`config.mk`:
```
export PLATFORM = ihp-sg13g2
export DESIGN_NAME = res_wb
export DESIGN_NICKNAME = d
export VERILOG_FILES = /design/src/rtl/globals_sv.sv /design/src/rtl/res_wb.sv
export SDC_FILE = /design/constraint.sdc
export NUM_CORES = 1
export LEC_CHECK = 0
export BUFFER_PORTS_ARGS = -buffer_cell sg13g2_buf_2
export CORE_UTILIZATION = 50
export CTS_BUF_LIST = sg13g2_buf_8 sg13g2_buf_16
export CTS_CLUSTER_DIAMETER = 30
export CTS_CLUSTER_SIZE = 8
export DETAILED_ROUTE_END_ITERATION = 8
export PLACE_DENSITY = 0.82
export SLEW_MARGIN = 20
export SYNTH_ARGS = -nofsm -noshare
export SYNTH_HDL_FRONTEND = slang
export SYNTH_SLANG_ARGS = --single-unit
```
`constraint.sdc`:
```
create_clock -name ck -period 1.4 [get_ports ck]
set_input_delay 0.07 -clock ck [delete_from_list [all_inputs] [get_ports ck]]
set_output_delay 0.07 -clock ck [all_outputs]
set_load 0.05 [all_outputs]
```
`src/rtl/globals_sv.sv`:
```
// Project-wide sizing constants and shared state types.
package globals_sv;
    localparam int unsigned N      = 4;
    localparam int unsigned W      = 8;
    localparam int unsigned CLOG2M = 4;
    localparam int unsigned CLOG2W = 3;

    typedef enum logic {
        IDLE = 1'b0,
        HALF = 1'b1
    } res_wb_state_t;
endpackage

```
`src/rtl/res_wb.sv`:
```
// Result write-back packer: joins two half-line strobes into one full-line
// write to the even or odd bank, with protocol error tracking.
module res_wb #(
    parameter int unsigned N  = globals_sv::N,
    parameter int unsigned W  = globals_sv::W,
    parameter int unsigned AW = globals_sv::CLOG2M + globals_sv::CLOG2W
) (
    input  logic                ck,
    input  logic                rst,
    input  logic                i_clr,
    input  logic                i_data_wr,
    input  logic                i_data_wrh_l_n,
    input  logic [N*(W/2)-1:0]  i_data,
    input  logic                i_ev_odd_n,
    input  logic [AW-1:0]       i_even_addr,
    input  logic [AW-1:0]       i_odd_addr,
    output logic                o_even_we,
    output logic                o_odd_we,
    output logic [AW-1:0]       o_even_addr,
    output logic [AW-1:0]       o_odd_addr,
    output logic [N*W-1:0]      o_even_wdata,
    output logic [N*W-1:0]      o_odd_wdata,
    output logic                o_busy,
    output logic                o_err,
    output logic [15:0]         o_lines
);
    import globals_sv::*;

    localparam int unsigned HW = N * (W / 2);
    localparam int unsigned LW = N * W;

    res_wb_state_t state_q, state_d;

    logic [HW-1:0] held_q,      held_d;
    logic          held_odd_q,  held_odd_d;
    logic [AW-1:0] held_addr_q, held_addr_d;

    logic          even_we_q,    even_we_d;
    logic          odd_we_q,     odd_we_d;
    logic [AW-1:0] even_addr_q,  even_addr_d;
    logic [AW-1:0] odd_addr_q,   odd_addr_d;
    logic [LW-1:0] even_wdata_q, even_wdata_d;
    logic [LW-1:0] odd_wdata_q,  odd_wdata_d;
    logic          busy_q,       busy_d;
    logic          err_q,        err_d;
    logic [15:0]   lines_q,      lines_d;

    logic [AW-1:0] sel_addr;
    logic          match;

    assign sel_addr = i_ev_odd_n ? i_odd_addr : i_even_addr;
    assign match    = (i_ev_odd_n == held_odd_q) && (sel_addr == held_addr_q);

    always_comb begin
        state_d      = state_q;
        held_d       = held_q;
        held_odd_d   = held_odd_q;
        held_addr_d  = held_addr_q;
        even_we_d    = 1'b0;
        odd_we_d     = 1'b0;
        even_addr_d  = even_addr_q;
        odd_addr_d   = odd_addr_q;
        even_wdata_d = even_wdata_q;
        odd_wdata_d  = odd_wdata_q;
        err_d        = err_q;
        lines_d      = lines_q;

        // Clear beats any strobe in the same cycle; bank outputs already
        // registered last cycle are left to complete.
        if (i_clr) begin
            state_d     = IDLE;
            held_d      = '0;
            held_odd_d  = 1'b0;
            held_addr_d = '0;
            err_d       = 1'b0;
            lines_d     = '0;
        end else if (i_data_wr) begin
            unique case (state_q)
                IDLE: begin
                    if (!i_data_wrh_l_n) begin
                        held_d      = i_data;
                        held_odd_d  = i_ev_odd_n;
                        held_addr_d = sel_addr;
                        state_d     = HALF;
                    end else begin
                        err_d = 1'b1;
                    end
                end
                HALF: begin
                    if (!i_data_wrh_l_n) begin
                        err_d       = 1'b1;
                        held_d      = i_data;
                        held_odd_d  = i_ev_odd_n;
                        held_addr_d = sel_addr;
                    end else if (match) begin
                        if (held_odd_q) begin
                            odd_we_d    = 1'b1;
                            odd_addr_d  = held_addr_q;
                            odd_wdata_d = {held_q, i_data};
                        end else begin
                            even_we_d    = 1'b1;
                            even_addr_d  = held_addr_q;
                            even_wdata_d = {held_q, i_data};
                        end
                        if (lines_q != 16'hFFFF) begin
                            lines_d = lines_q + 16'd1;
                        end
                        state_d = IDLE;
                    end else begin
                        err_d   = 1'b1;
                        state_d = IDLE;
                    end
                end
                default: state_d = IDLE;
            endcase
        end

        busy_d = (state_d == HALF);
    end

    always_ff @(posedge ck) begin
        if (rst) begin
            state_q      <= IDLE;
            held_q       <= '0;
            held_odd_q   <= 1'b0;
            held_addr_q  <= '0;
            even_we_q    <= 1'b0;
            odd_we_q     <= 1'b0;
            even_addr_q  <= '0;
            odd_addr_q   <= '0;
            even_wdata_q <= '0;
            odd_wdata_q  <= '0;
            busy_q       <= 1'b0;
            err_q        <= 1'b0;
            lines_q      <= '0;
        end else begin
            state_q      <= state_d;
            held_q       <= held_d;
            held_odd_q   <= held_odd_d;
            held_addr_q  <= held_addr_d;
            even_we_q    <= even_we_d;
            odd_we_q     <= odd_we_d;
            even_addr_q  <= even_addr_d;
            odd_addr_q   <= odd_addr_d;
            even_wdata_q <= even_wdata_d;
            odd_wdata_q  <= odd_wdata_d;
            busy_q       <= busy_d;
            err_q        <= err_d;
            lines_q      <= lines_d;
        end
    end

    assign o_even_we    = even_we_q;
    assign o_odd_we     = odd_we_q;
    assign o_even_addr  = even_addr_q;
    assign o_odd_addr   = odd_addr_q;
    assign o_even_wdata = even_wdata_q;
    assign o_odd_wdata  = odd_wdata_q;
    assign o_busy       = busy_q;
    assign o_err        = err_q;
    assign o_lines      = lines_q;
endmodule
```
==> results of run 1 <==
==> worst min-delay path, cell delays in order <==
cell and delay, ns:
buf_2 0.08, o21ai_1 0.08, a21o_1 0.07, a21oi_1 0.06
==> how the worst max path moves through the flow <==
stage                                  startpoint                           end  slack (ns)  depth (start not counted)
after floorplan               o_busy$_SDFFE_PP0P_  o_odd_wdata[21]$_SDFFE_PP0P_        0.01                          7
after global placement                 i_ev_odd_n      o_lines[12]$_SDFFE_PP0P_       -0.07                         10
after detailed placement               i_ev_odd_n      o_lines[12]$_SDFFE_PP0P_       -0.09                         10
after CTS                 held_odd_q$_SDFFE_PP0P_    o_odd_addr[3]$_SDFFE_PP0P_       0.002                          8
after global routing      held_odd_q$_SDFFE_PP0P_  o_odd_wdata[31]$_SDFFE_PP0P_       -0.08                          8
final                     held_odd_q$_SDFFE_PP0P_      o_lines[14]$_SDFFE_PP0P_       0.006                          7
==> area by class of cell <==
type	count	area (µm²)	area share, %
clock buffers	49	1500	9.71
clock inverters	7	38.1	0.246
inverters	7	38.1	0.246
multi-input cells	385	4550	29.3
flip-flops and latches	122	5980	38.6
tie cells	122	885	5.71
repair buffers	232	2500	16.1
==> cells in the final DEF (no fill, tap or decap), types with 4 or more instances in the layout <==
cell type	n
nor2b_1	117
buf_1	51
dfrbpq_1	118
xnor2_1	8
mux2_1	98
and4_1	6
nand2_1	42
nor4_1	5
nor2_1	30
a21oi_1	21
buf_2	141
nor3_1	9
nand3_1	5
tiehi	122
buf_16	20
nor4_2	12
buf_4	4
buf_8	45
inv_1	14
nand4_1	4
and2_1	12
dlygate4sd3_1	20
dfrbpq_2	4
==> cells in the mapped netlist <==
cell / n / share of area (%)
and4_1: 6 / 0.80
buf_1: 27 / 1.8
or4_1: 1 / 0.13
nor4_2: 1 / 0.20
buf_4: 2 / 0.27
xnor2_1: 8 / 1.1
o21ai_1: 1 / 0.083
buf_2: 8 / 0.67
nand4_1: 4 / 0.40
nor2b_1: 117 / 9.8
nor3_1: 9 / 0.75
a21oi_1: 21 / 1.8
nor2_1: 30 / 2.0
buf_8: 4 / 0.87
inv_1: 7 / 0.35
dfrbpq_1: 122 / 55
and3_1: 3 / 0.35
buf_16: 1 / 0.42
or2_1: 3 / 0.25
a221oi_1: 2 / 0.27
nand2b_1: 2 / 0.17
nand2_1: 42 / 2.8
nand3_1: 5 / 0.42
nor4_1: 16 / 1.6
nor3_2: 2 / 0.30
a21o_1: 1 / 0.12
mux2_1: 98 / 16
or3_1: 1 / 0.12
and2_1: 12 / 1.0
tiehi: 1 / 0.067
==> where the power goes <==
part | switching [µW] | internal [µW]
clock network | 1370 | 3390
registers | 8.31 | 4750
logic | 186 | 132
total | 1560 | 8270
==> state kept, by name, summed over array words and instances, names as in the netlist <==
signal / flops
o_even_we: 1
held_addr_q: 7
o_err: 1
o_odd_wdata: 32
o_even_wdata: 32
held_odd_q: 1
o_busy: 1
o_odd_addr: 7
held_q: 16
o_even_addr: 7
o_odd_we: 1
o_lines: 16
==> repair_timing <==
item	4_1_cts	5_1_grt
hold buffers	20	0
pin swaps	3	8
endpoints found under the setup margin	79	93
setup buffers	2	9
endpoints found under the hold margin	50	0
resized for setup	8	22
==> logic make-up (layout without fill, tap and decap cells) <==
group	Yosys count	in the layout	share of synthesized area, %
AOI/OAI and AO/OA	25	25	2.22
xor gates and xnor gates	8	8	1.07
buffers and inverters	49	295	4.37
DFF	122	122	54.9
muxes	98	98	16.3
other	1	122	0.0667
and+or+nand+nor	254	254	21.0
==> metal layers <==
layer	track usage, %	vias to the layer above	share of wire (%)
Metal1	-	2580	-
Metal2	24.6	2257	54
Metal3	14.3	116	43
Metal4	0.148	2	2.9
Metal5	0	-	0.065
==> per-stage QoR <==
step | std cells | utilization, %
final | 924 | 73.4
after global routing | 924 | 73.4
after CTS | 915 | 72.0
after detailed placement | 837 | 62.8
after global placement | 837 | 62.8
after floorplan | 678 | -
==> flow_summary_export.csv, run 1 <==
group,metric,value,unit
floorplan,io_pins,134,
floorplan,fp-row-count,38,
floorplan,core_area,21100,µm²
power,irDropWorstVdd,11400,µV
floorplan,dieHeight,183,µm
drt,drt_pass1_iterations,6,
setup_path,crit_required,1.60,ns
sta,hold_violations,0,
sta,setup_viol,0,
sta,setup_ws,0.00589,ns
synthesis,ys_warn_count,1,
global_route,grt_pass1_vias,5239,
place,gp_congestion,0.548,
floorplan,start_util,51.6,%
place,dpl-instance-area,13200,µm²
setup_path,crit_path_top_delay_cell,"or4_1",
drt,wl_metal4,685,µm
place,dp_slack,-0.0886,ns
sta,max_clock_freq,717,MHz
sta,timing.hold.ws,0.0312,ns
setup_path,critical_path_buf_inv_count,2,
clock_tree,clock_latency,0.37,ns
cells_and_area,nFillCells,860,
status,violations,"max-fanout violations",
sta,timing.final.crit_period,1.39,ns
cells_and_area,diodes,0,
setup_path,worstPathArrival,1.60,ns
drt,dr_total_vias,4955,
drt,avgRoutedWirePerCell,25.1,µm
setup_path,r2r_start,"held_odd_q$_SDFFE_PP0P_",
drt,antenna_left,0,
synthesis,yosysUniqueCellTypes,30,
synthesis,ys_seq_elements,122,
setup_path,critPathMaxStageDelay,0.22,ns
setup_path,r2r_slack,0.006,ns
synthesis,yosysSeqAreaShare,54.9,%
cells_and_area,final_area,15500,µm²
clock_tree,cts_tree,"done",
setup_path,end_kind,"flip-flop",
sta,finalMaxSlewViolations,0,
status,status,"complete, but fails checks",
cells_and_area,nets,955,
clock_tree,root_buffer,"buf_8",
setup_path,crit_fanout,7,
drt,metal3_length,9.91,mm
clock_tree,numCtsBuffers,49,
global_route,overflow,0,
drt,viasPerCell,5.36,
setup_path,r2r_end,"o_lines[14]$_SDFFE_PP0P_",
synthesis,syn_area,10900,µm²
synthesis,syn_avg_cell_area,19.5,µm²
clock_tree,cts_max_level,5,
floorplan,dieArea,33300,µm²
global_route,grt_max_degree,17,
sta,relSlewSlack,87.5,%
sta,fin_setup_tns,0,ns
setup_path,start_kind,"flip-flop",
power,powerDensity,635,nW/µm²
setup_path,r2r_cells,7,
cells_and_area,final_layout_size_suffix_gt1_share,24.7,%
place,portBuffers,133,
floorplan,taps,0,
global_route,grt_antenna_before_repair,0,
sta,finClkSkew,0.00605,ns
synthesis,syn_inst,557,
run,cap_violations,0,
power,power,9830,µW
setup_path,critical_path.cell_chain,"xnor2_1 -> and4_1 -> nand4_1 -> buf_4 -> buf_2 -> or4_1 -> a221oi_1",
place,dp_hpwl,17.1,mm
cells_and_area,syn_to_final_growth,42.3,%
global_route,grt_pass1_wl,36.1,mm
clock_tree,path_clk_slew,0.02,ns
setup_path,cp_top_family,"simple AND/OR/NAND/NOR gates",
drt,drtIter0Drc,209,
drt,wl_metal2,12.6,mm
floorplan,die_w,183,µm
clock_tree,cts_sinks,122,
drt,drc_errors,0,
hold_path,min_from,"i_data_wrh_l_n",
power,leakage,0.486,µW
clock_tree,clock_path_buffers,3,
hold_path,whs_path_depth,4,
hold_path,holdPathEnd,"o_err$_SDFFE_PP0P_",
sta,period_share,99.6,%
drt,totalWireLength,23.2,mm
sta,drv_fanout,1,
global_route,track_usage,9.46,%
sta,worst_pin_slew,0.312,ns
hold_path,hp-class,"input pin to flip-flop",
setup_path,crit_type,"flip-flop to flip-flop",
sta,rsz0062_at_grt,"true",
(Power assumes the default switching activity.)
==> run 2: changes to the inputs <==
--- a/config.mk
+++ b/config.mk
@@ -11,6 +11,7 @@
 export CTS_CLUSTER_DIAMETER = 30
 export CTS_CLUSTER_SIZE = 8
 export DETAILED_ROUTE_END_ITERATION = 8
+export MAX_ROUTING_LAYER = Metal4
 export PLACE_DENSITY = 0.82
 export SLEW_MARGIN = 20
 export SYNTH_ARGS = -nofsm -noshare
==> flow_summary_export.csv, run 2 (synthesis results as in run 1) <==
group,metric,value,unit
cells_and_area,post-route-util,73.4,%
drt,drt_pass1_iterations,4,
power,irDropWorstVdd,11400,µV
setup_path,r2r_end,"o_odd_wdata[23]$_SDFFE_PP0P_",
setup_path,crit_fanout,8,
clock_tree,cts_tree,"done",
global_route,overflow,0,
setup_path,r2r_cells,8,
floorplan,core_area,21100,µm²
run,cap_violations,0,
power,powerDensity,634,nW/µm²
sta,timing.final.crit_period,1.39,ns
clock_tree,root_buffer,"buf_8",
global_route,grt_max_degree,17,
sta,max_clock_freq,719,MHz
setup_path,cp_top_family,"simple AND/OR/NAND/NOR gates",
sta,finClkSkew,0.00584,ns
cells_and_area,layout_commonest_cell,"buf_2",
clock_tree,cts_max_level,5,
setup_path,r2r_slack,0.009,ns
global_route,track_usage,13.1,%
setup_path,worst-path-stages,8,
power,pwr-share-seq,48.4,%
place,dp_hpwl,17.1,mm
cells_and_area,final_cell_mix,"buf_2 (141), tiehi (122), dfrbpq_1 (118), nor2b_1 (117), mux2_1 (98)",
setup_path,crit_type,"flip-flop to flip-flop",
place,gp_congestion,0.687,
setup_path,start_kind,"flip-flop",
sta,relSlewSlack,88.0,%
drt,viasPerCell,5.34,
power,combPwrFrac,3.2,%
setup_path,critPathMaxStageDelay,0.19,ns
power,clock_power_share,48.4,%
clock_tree,numCtsBuffers,49,
drt,dr_total_vias,4934,
global_route,grt_pass1_vias,5269,
floorplan,die_w,183,µm
power,internal-power,8270,µW
setup_path,r2r_start,"held_odd_q$_SDFFE_PP0P_",
drt,totalWireLength,23.3,mm
floorplan,taps,0,
status,status,"complete, but fails checks",
power,leakage,0.486,µW
power,power.switching,1550,µW
sta,finalMaxSlewViolations,0,
clock_tree,cts_sinks,122,
drt,antenna_left,0,
drt,drtIter0Drc,230,
setup_path,critical_path.startpoint,"held_odd_q$_SDFFE_PP0P_",
status,violations,"max-fanout violations",
sta,hold_violations,0,
cells_and_area,diodes,0,
drt,wl_metal2,12.8,mm
drt,top_layer_used,"Metal4",
setup_path,end_kind,"flip-flop",
clock_tree,clock_path_buffers,3,
cells_and_area,syn_to_final_growth,42.3,%
place,portBuffers,133,
cells_and_area,final_layout_size_suffix_gt1_share,24.7,%
global_route,grt_antenna_before_repair,0,
sta,rsz0062_at_grt,"true",
place,place_inst,837,
setup_path,crit_end,"o_odd_wdata[23]$_SDFFE_PP0P_",
drt,wl_metal4,577,µm
drt,drc_errors,0,
floorplan,fp-row-count,38,
clock_tree,clock_latency,0.37,ns
setup_path,crit_required,1.64,ns
cells_and_area,nets,955,
setup_path,worstPathArrival,1.64,ns
floorplan,start_util,51.6,%
cells_and_area,fin_cells,924,
sta,drv_fanout,1,
cells_and_area,nFillCells,860,
setup_path,cpMostUsedCell,"buf_8",
floorplan,dieHeight,183,µm
floorplan,io_pins,134,
setup_path,critical_path_buf_inv_count,3,
floorplan,dieArea,33300,µm²
sta,setup_viol,0,
global_route,grt_pass1_wl,36.2,mm
hold_path,hp-class,"input pin to flip-flop",
power,swShare,15.8,%
drt,metal3_length,9.90,mm
setup_path,crit_path_top_delay_cell,"dfrbpq_2",
clock_tree,path_clk_slew,0.02,ns
sta,period_share,99.4,%
drt,avgRoutedWirePerCell,25.2,µm
sta,worst_pin_slew,0.302,ns
cells_and_area,regArea,5980,µm²
cells_and_area,multi_input_area,4550,µm²
setup_path,critical_path.cell_chain,"xnor2_1 -> and4_1 -> nand4_1 -> buf_4 -> nor3_2 -> buf_8 -> buf_8 -> mux2_1",
[run 2: cell counts in the layout (fill, tap and decap cells not counted)]
Identical to the previous run, type by type.
[run 2: tightest hold or removal path: stages]
cell	delay, ns
buf_2	0.08
o21ai_1	0.09
a21o_1	0.07
a21oi_1	0.05
[run 2: worst min path at each step]
stage              startpoint                           to  cells past startpoint
6_report       i_data_wrh_l_n           o_err$_SDFFE_PP0P_                      4
3_5_place_dp       i_data[10]      held_q[10]$_SDFFE_PP0P_                      3
2_1_floorplan       i_data[0]       held_q[0]$_SDFFE_PP0P_                      2
5_1_grt        i_even_addr[0]  held_addr_q[0]$_SDFFE_PP0P_                      4
4_1_cts        i_even_addr[6]  held_addr_q[6]$_SDFFE_PP0P_                      4
3_3_place_gp        i_data[5]       held_q[5]$_SDFFE_PP0P_                      3
[run 2: area by class of cell]
type,count,share of cell area [%]
clock inverter,7,0.246
multi-input combinational,385,29.3
sequential,122,38.6
clock buffer,49,9.71
inverter,7,0.246
tie,122,5.71
timing repair buffer,232,16.1
[run 2: per-layer routing]
metal | vias to the layer above | global-route usage (%)
Metal5 | - | -
Metal4 | 0 | 0.148
Metal3 | 97 | 14.3
Metal2 | 2258 | 24.6
Metal1 | 2579 | -
[run 2: metrics by stage]
step	total power, µW	setup TNS [ns]	hold WS (ns)	setup slack, ns	instance area, µm²
6_report	9830	0	0.0326	0.00871	15500
5_1_grt	10100	-3.19	0.0356	-0.0793	15500
4_1_cts	9830	0	0.0122	0.00179	15200
3_5_place_dp	5060	-5.03	0.265	-0.0886	13200
3_3_place_gp	5050	-0.813	0.262	-0.0723	13200
2_1_floorplan	4960	0	0.176	0.0126	11800
[run 2: power by group through the flow]
stage / sequential [µW] / clock, µW / combinational [µW]
3_3_place_gp: 4790 / 0 / 255
3_5_place_dp: 4790 / 0 / 263
4_1_cts: 4760 / 4780 / 300
5_1_grt: 4760 / 4980 / 351
6_report: 4760 / 4750 / 319
2_1_floorplan: 4790 / 0 / 165
[run 2: what timing repair did]
action                                  CTS  global route
hold buffers                             20             0
endpoints found under the setup margin   79            93
pin swaps                                 3             8
setup buffers                             2             9
hold endpoints to repair                 50             0
resized for setup                         8            22
==> run 3: changes to the inputs <==
--- a/config.mk
+++ b/config.mk
@@ -6,13 +6,15 @@
 export NUM_CORES = 1
 export LEC_CHECK = 0
 export BUFFER_PORTS_ARGS = -buffer_cell sg13g2_buf_2
-export CORE_UTILIZATION = 50
+export CELL_PAD_IN_SITES_DETAIL_PLACEMENT = 1
+export CELL_PAD_IN_SITES_GLOBAL_PLACEMENT = 1
+export CORE_UTILIZATION = 45
 export CTS_BUF_LIST = sg13g2_buf_8 sg13g2_buf_16
 export CTS_CLUSTER_DIAMETER = 30
 export CTS_CLUSTER_SIZE = 8
 export DETAILED_ROUTE_END_ITERATION = 8
 export MAX_ROUTING_LAYER = Metal4
-export PLACE_DENSITY = 0.82
+export PLACE_DENSITY_LB_ADDON = 0.2
 export SLEW_MARGIN = 20
 export SYNTH_ARGS = -nofsm -noshare
 export SYNTH_HDL_FRONTEND = slang
==> constraint.sdc (replaced) <==
create_clock -name ck -period 1.5 [get_ports ck]
set_input_delay 0.075 -clock ck [delete_from_list [all_inputs] [get_ports ck]]
set_output_delay 0.075 -clock ck [all_outputs]
set_load 0.05 [all_outputs]
==> flow_summary_export.csv, run 3 (synthesis results as in run 1) <==
group,metric,value,unit
cells_and_area,final_layout_size_suffix_gt1_share,23.3,%
drt,dr_total_vias,4817,
drt,antenna_left,0,
floorplan,fp-row-count,40,
global_route,overflow,0,
drt,viasPerCell,5.27,
clock_tree,cts_max_level,5,
setup_path,critical_path.cell_chain,"xnor2_1 -> buf_1 -> and3_1 -> and4_1 -> nand2_1 -> nor4_2 -> dlygate4sd3_1",
drt,totalWireLength,25.2,mm
floorplan,dieHeight,191,µm
power,power.switching,1460,µW
setup_path,start_kind,"flip-flop",
global_route,grt_pass1_vias,5400,
place,portBuffers,133,
floorplan,dieArea,36300,µm²
clock_tree,clock_path_buffers,3,
cells_and_area,layout_commonest_cell,"buf_2",
clock_tree,cts_tree,"done",
hold_path,hp-class,"input pin to flip-flop",
setup_path,critPathMaxStageDelay,0.40,ns
floorplan,start_util,46.4,%
clock_tree,clock_latency,0.37,ns
sta,worst_pin_slew,0.306,ns
power,clock_power_share,48.5,%
power,powerDensity,605,nW/µm²
setup_path,end_kind,"flip-flop",
floorplan,io_pins,134,
setup_path,crit_type,"flip-flop to flip-flop",
cells_and_area,diodes,0,
drt,avgRoutedWirePerCell,27.6,µm
clock_tree,numCtsBuffers,49,
place,dpl-instance-area,13200,µm²
drt,drc_errors,0,
drt,drt_pass1_iterations,4,
global_route,grt_max_degree,17,
global_route,grt_pass1_wl,39.1,mm
setup_path,crit_fanout,3,
power,pwr-share-seq,48.4,%
place,gp_congestion,0.647,
clock_tree,cts_sinks,122,
setup_path,crit_required,1.75,ns
setup_path,critical_path_buf_inv_count,2,
clock_tree,path_clk_slew,0.02,ns
setup_path,worstPathArrival,1.68,ns
setup_path,cp_top_family,"simple AND/OR/NAND/NOR gates",
sta,timing.final.crit_period,1.44,ns
setup_path,crit_path_top_delay_cell,"dlygate4sd3_1",
sta,finClkSkew,0.00820,ns
power,combPwrFrac,3.1,%
floorplan,taps,0,
floorplan,core_area,23400,µm²
sta,relSlewSlack,87.8,%
sta,setup_viol,0,
status,violations,"max-fanout violations",
sta,period_share,95.7,%
power,irDropWorstVdd,8090,µV
power,leakage,0.535,µW
sta,drv_fanout,1,
sta,max_clock_freq,697,MHz
sta,finalMaxSlewViolations,0,
run,cap_violations,0,
clock_tree,root_buffer,"buf_8",
cells_and_area,final_area,15200,µm²
global_route,grt_antenna_before_repair,0,
cells_and_area,final_cell_mix,"buf_2 (142), tiehi (122), dfrbpq_1 (121), nor2b_1 (117), mux2_1 (98)",
global_route,track_usage,13.0,%
cells_and_area,nets,946,
drt,drtIter0Drc,154,
sta,rsz0062_at_grt,"false",
power,internal-power,7710,µW
sta,hold_violations,0,
power,power,9170,µW
power,swShare,16.0,%
floorplan,die_w,191,µm
place,dp_hpwl,19.0,mm
status,status,"complete, but fails checks",
cells_and_area,syn_to_final_growth,39.4,%
-- run 3: changes by cell type in the layout (fill, tap and decap cells not counted), sizes merged --
cell | previous run | this run
inv | 14 | 13
buf | 261 | 253
dlygate4sd3 | 20 | 19
-- run 3: final timing paths --
| check | cells after the start | endpoint | startpoint | slack [ns] |
|---|---|---|---|---|
| setup / recovery | 7 | o_odd_we$_SDFF_PP0_ | held_odd_q$_SDFFE_PP0P_ | 0.06 |
| hold / removal | 4 | held_odd_q$_SDFFE_PP0P_ | i_ev_odd_n | 0.04 |
| setup reg to reg | 7 | o_odd_we$_SDFF_PP0_ | held_odd_q$_SDFFE_PP0P_ | 0.06 |
| hold reg to reg | 2 | held_q[10]$_SDFFE_PP0P_ | held_q[10]$_SDFFE_PP0P_ | 0.30 |
-- run 3: cell type report --
cell class              count  area, µm²
clock inverters             6       32.7
fillers                  1473       8270
inverters                   7       38.1
multi-input cells         385       4480
flip-flops and latches    122       5980
clock buffers              49       1500
tie cells                 122        885
repair buffers            223       2250
-- run 3: power groups by stage --
| stage | clock [µW] | combinational [µW] | sequential (µW) |
|---|---|---|---|
| floorplan | 0 | 154 | 4470 |
| global placement | 0 | 235 | 4470 |
| detailed placement | 0 | 243 | 4470 |
| CTS | 4490 | 276 | 4440 |
| global route | 4670 | 319 | 4440 |
| finish | 4450 | 286 | 4440 |
-- run 3: tightest hold or removal path, delay by kind of cell --
kind,cells,cell delay [ns]
compound gates,1,0.05
buf+inv,2,0.19
simple gates,1,0.04
-- run 3: metal layers --
metal / up-vias / GRT usage [%] / wire [µm]
Metal2: 2216 / 25.2 / 14800
Metal3: 37 / 13.7 / 10200
Metal1: 2564 / - / -
Metal4: 0 / 0 / 220
Metal5: - / - / 0
-- run 3: through the flow --
stage          utilization (%)  TNS, ns  instances  setup slack [ns]  hold WS (ns)
2_1_floorplan                -        0        678            0.0248         0.181
3_3_place_gp              56.2    -1.91        830           -0.0545         0.267
3_5_place_dp              56.2    -5.55        830            -0.113         0.271
4_1_cts                   64.4        0        908            0.0153        0.0179
5_1_grt                   64.7        0        914           0.00453        0.0266
6_report                  64.7        0        914            0.0649        0.0356
-- run 3: what timing repair did --
item | in CTS | in global routing
setup endpoints to repair | 51 | 75
setup buffers | 4 | 6
resized for setup | 5 | 6
pin swaps | 3 | 5
hold buffers | 19 | 0
endpoints found under the hold margin | 38 | 0
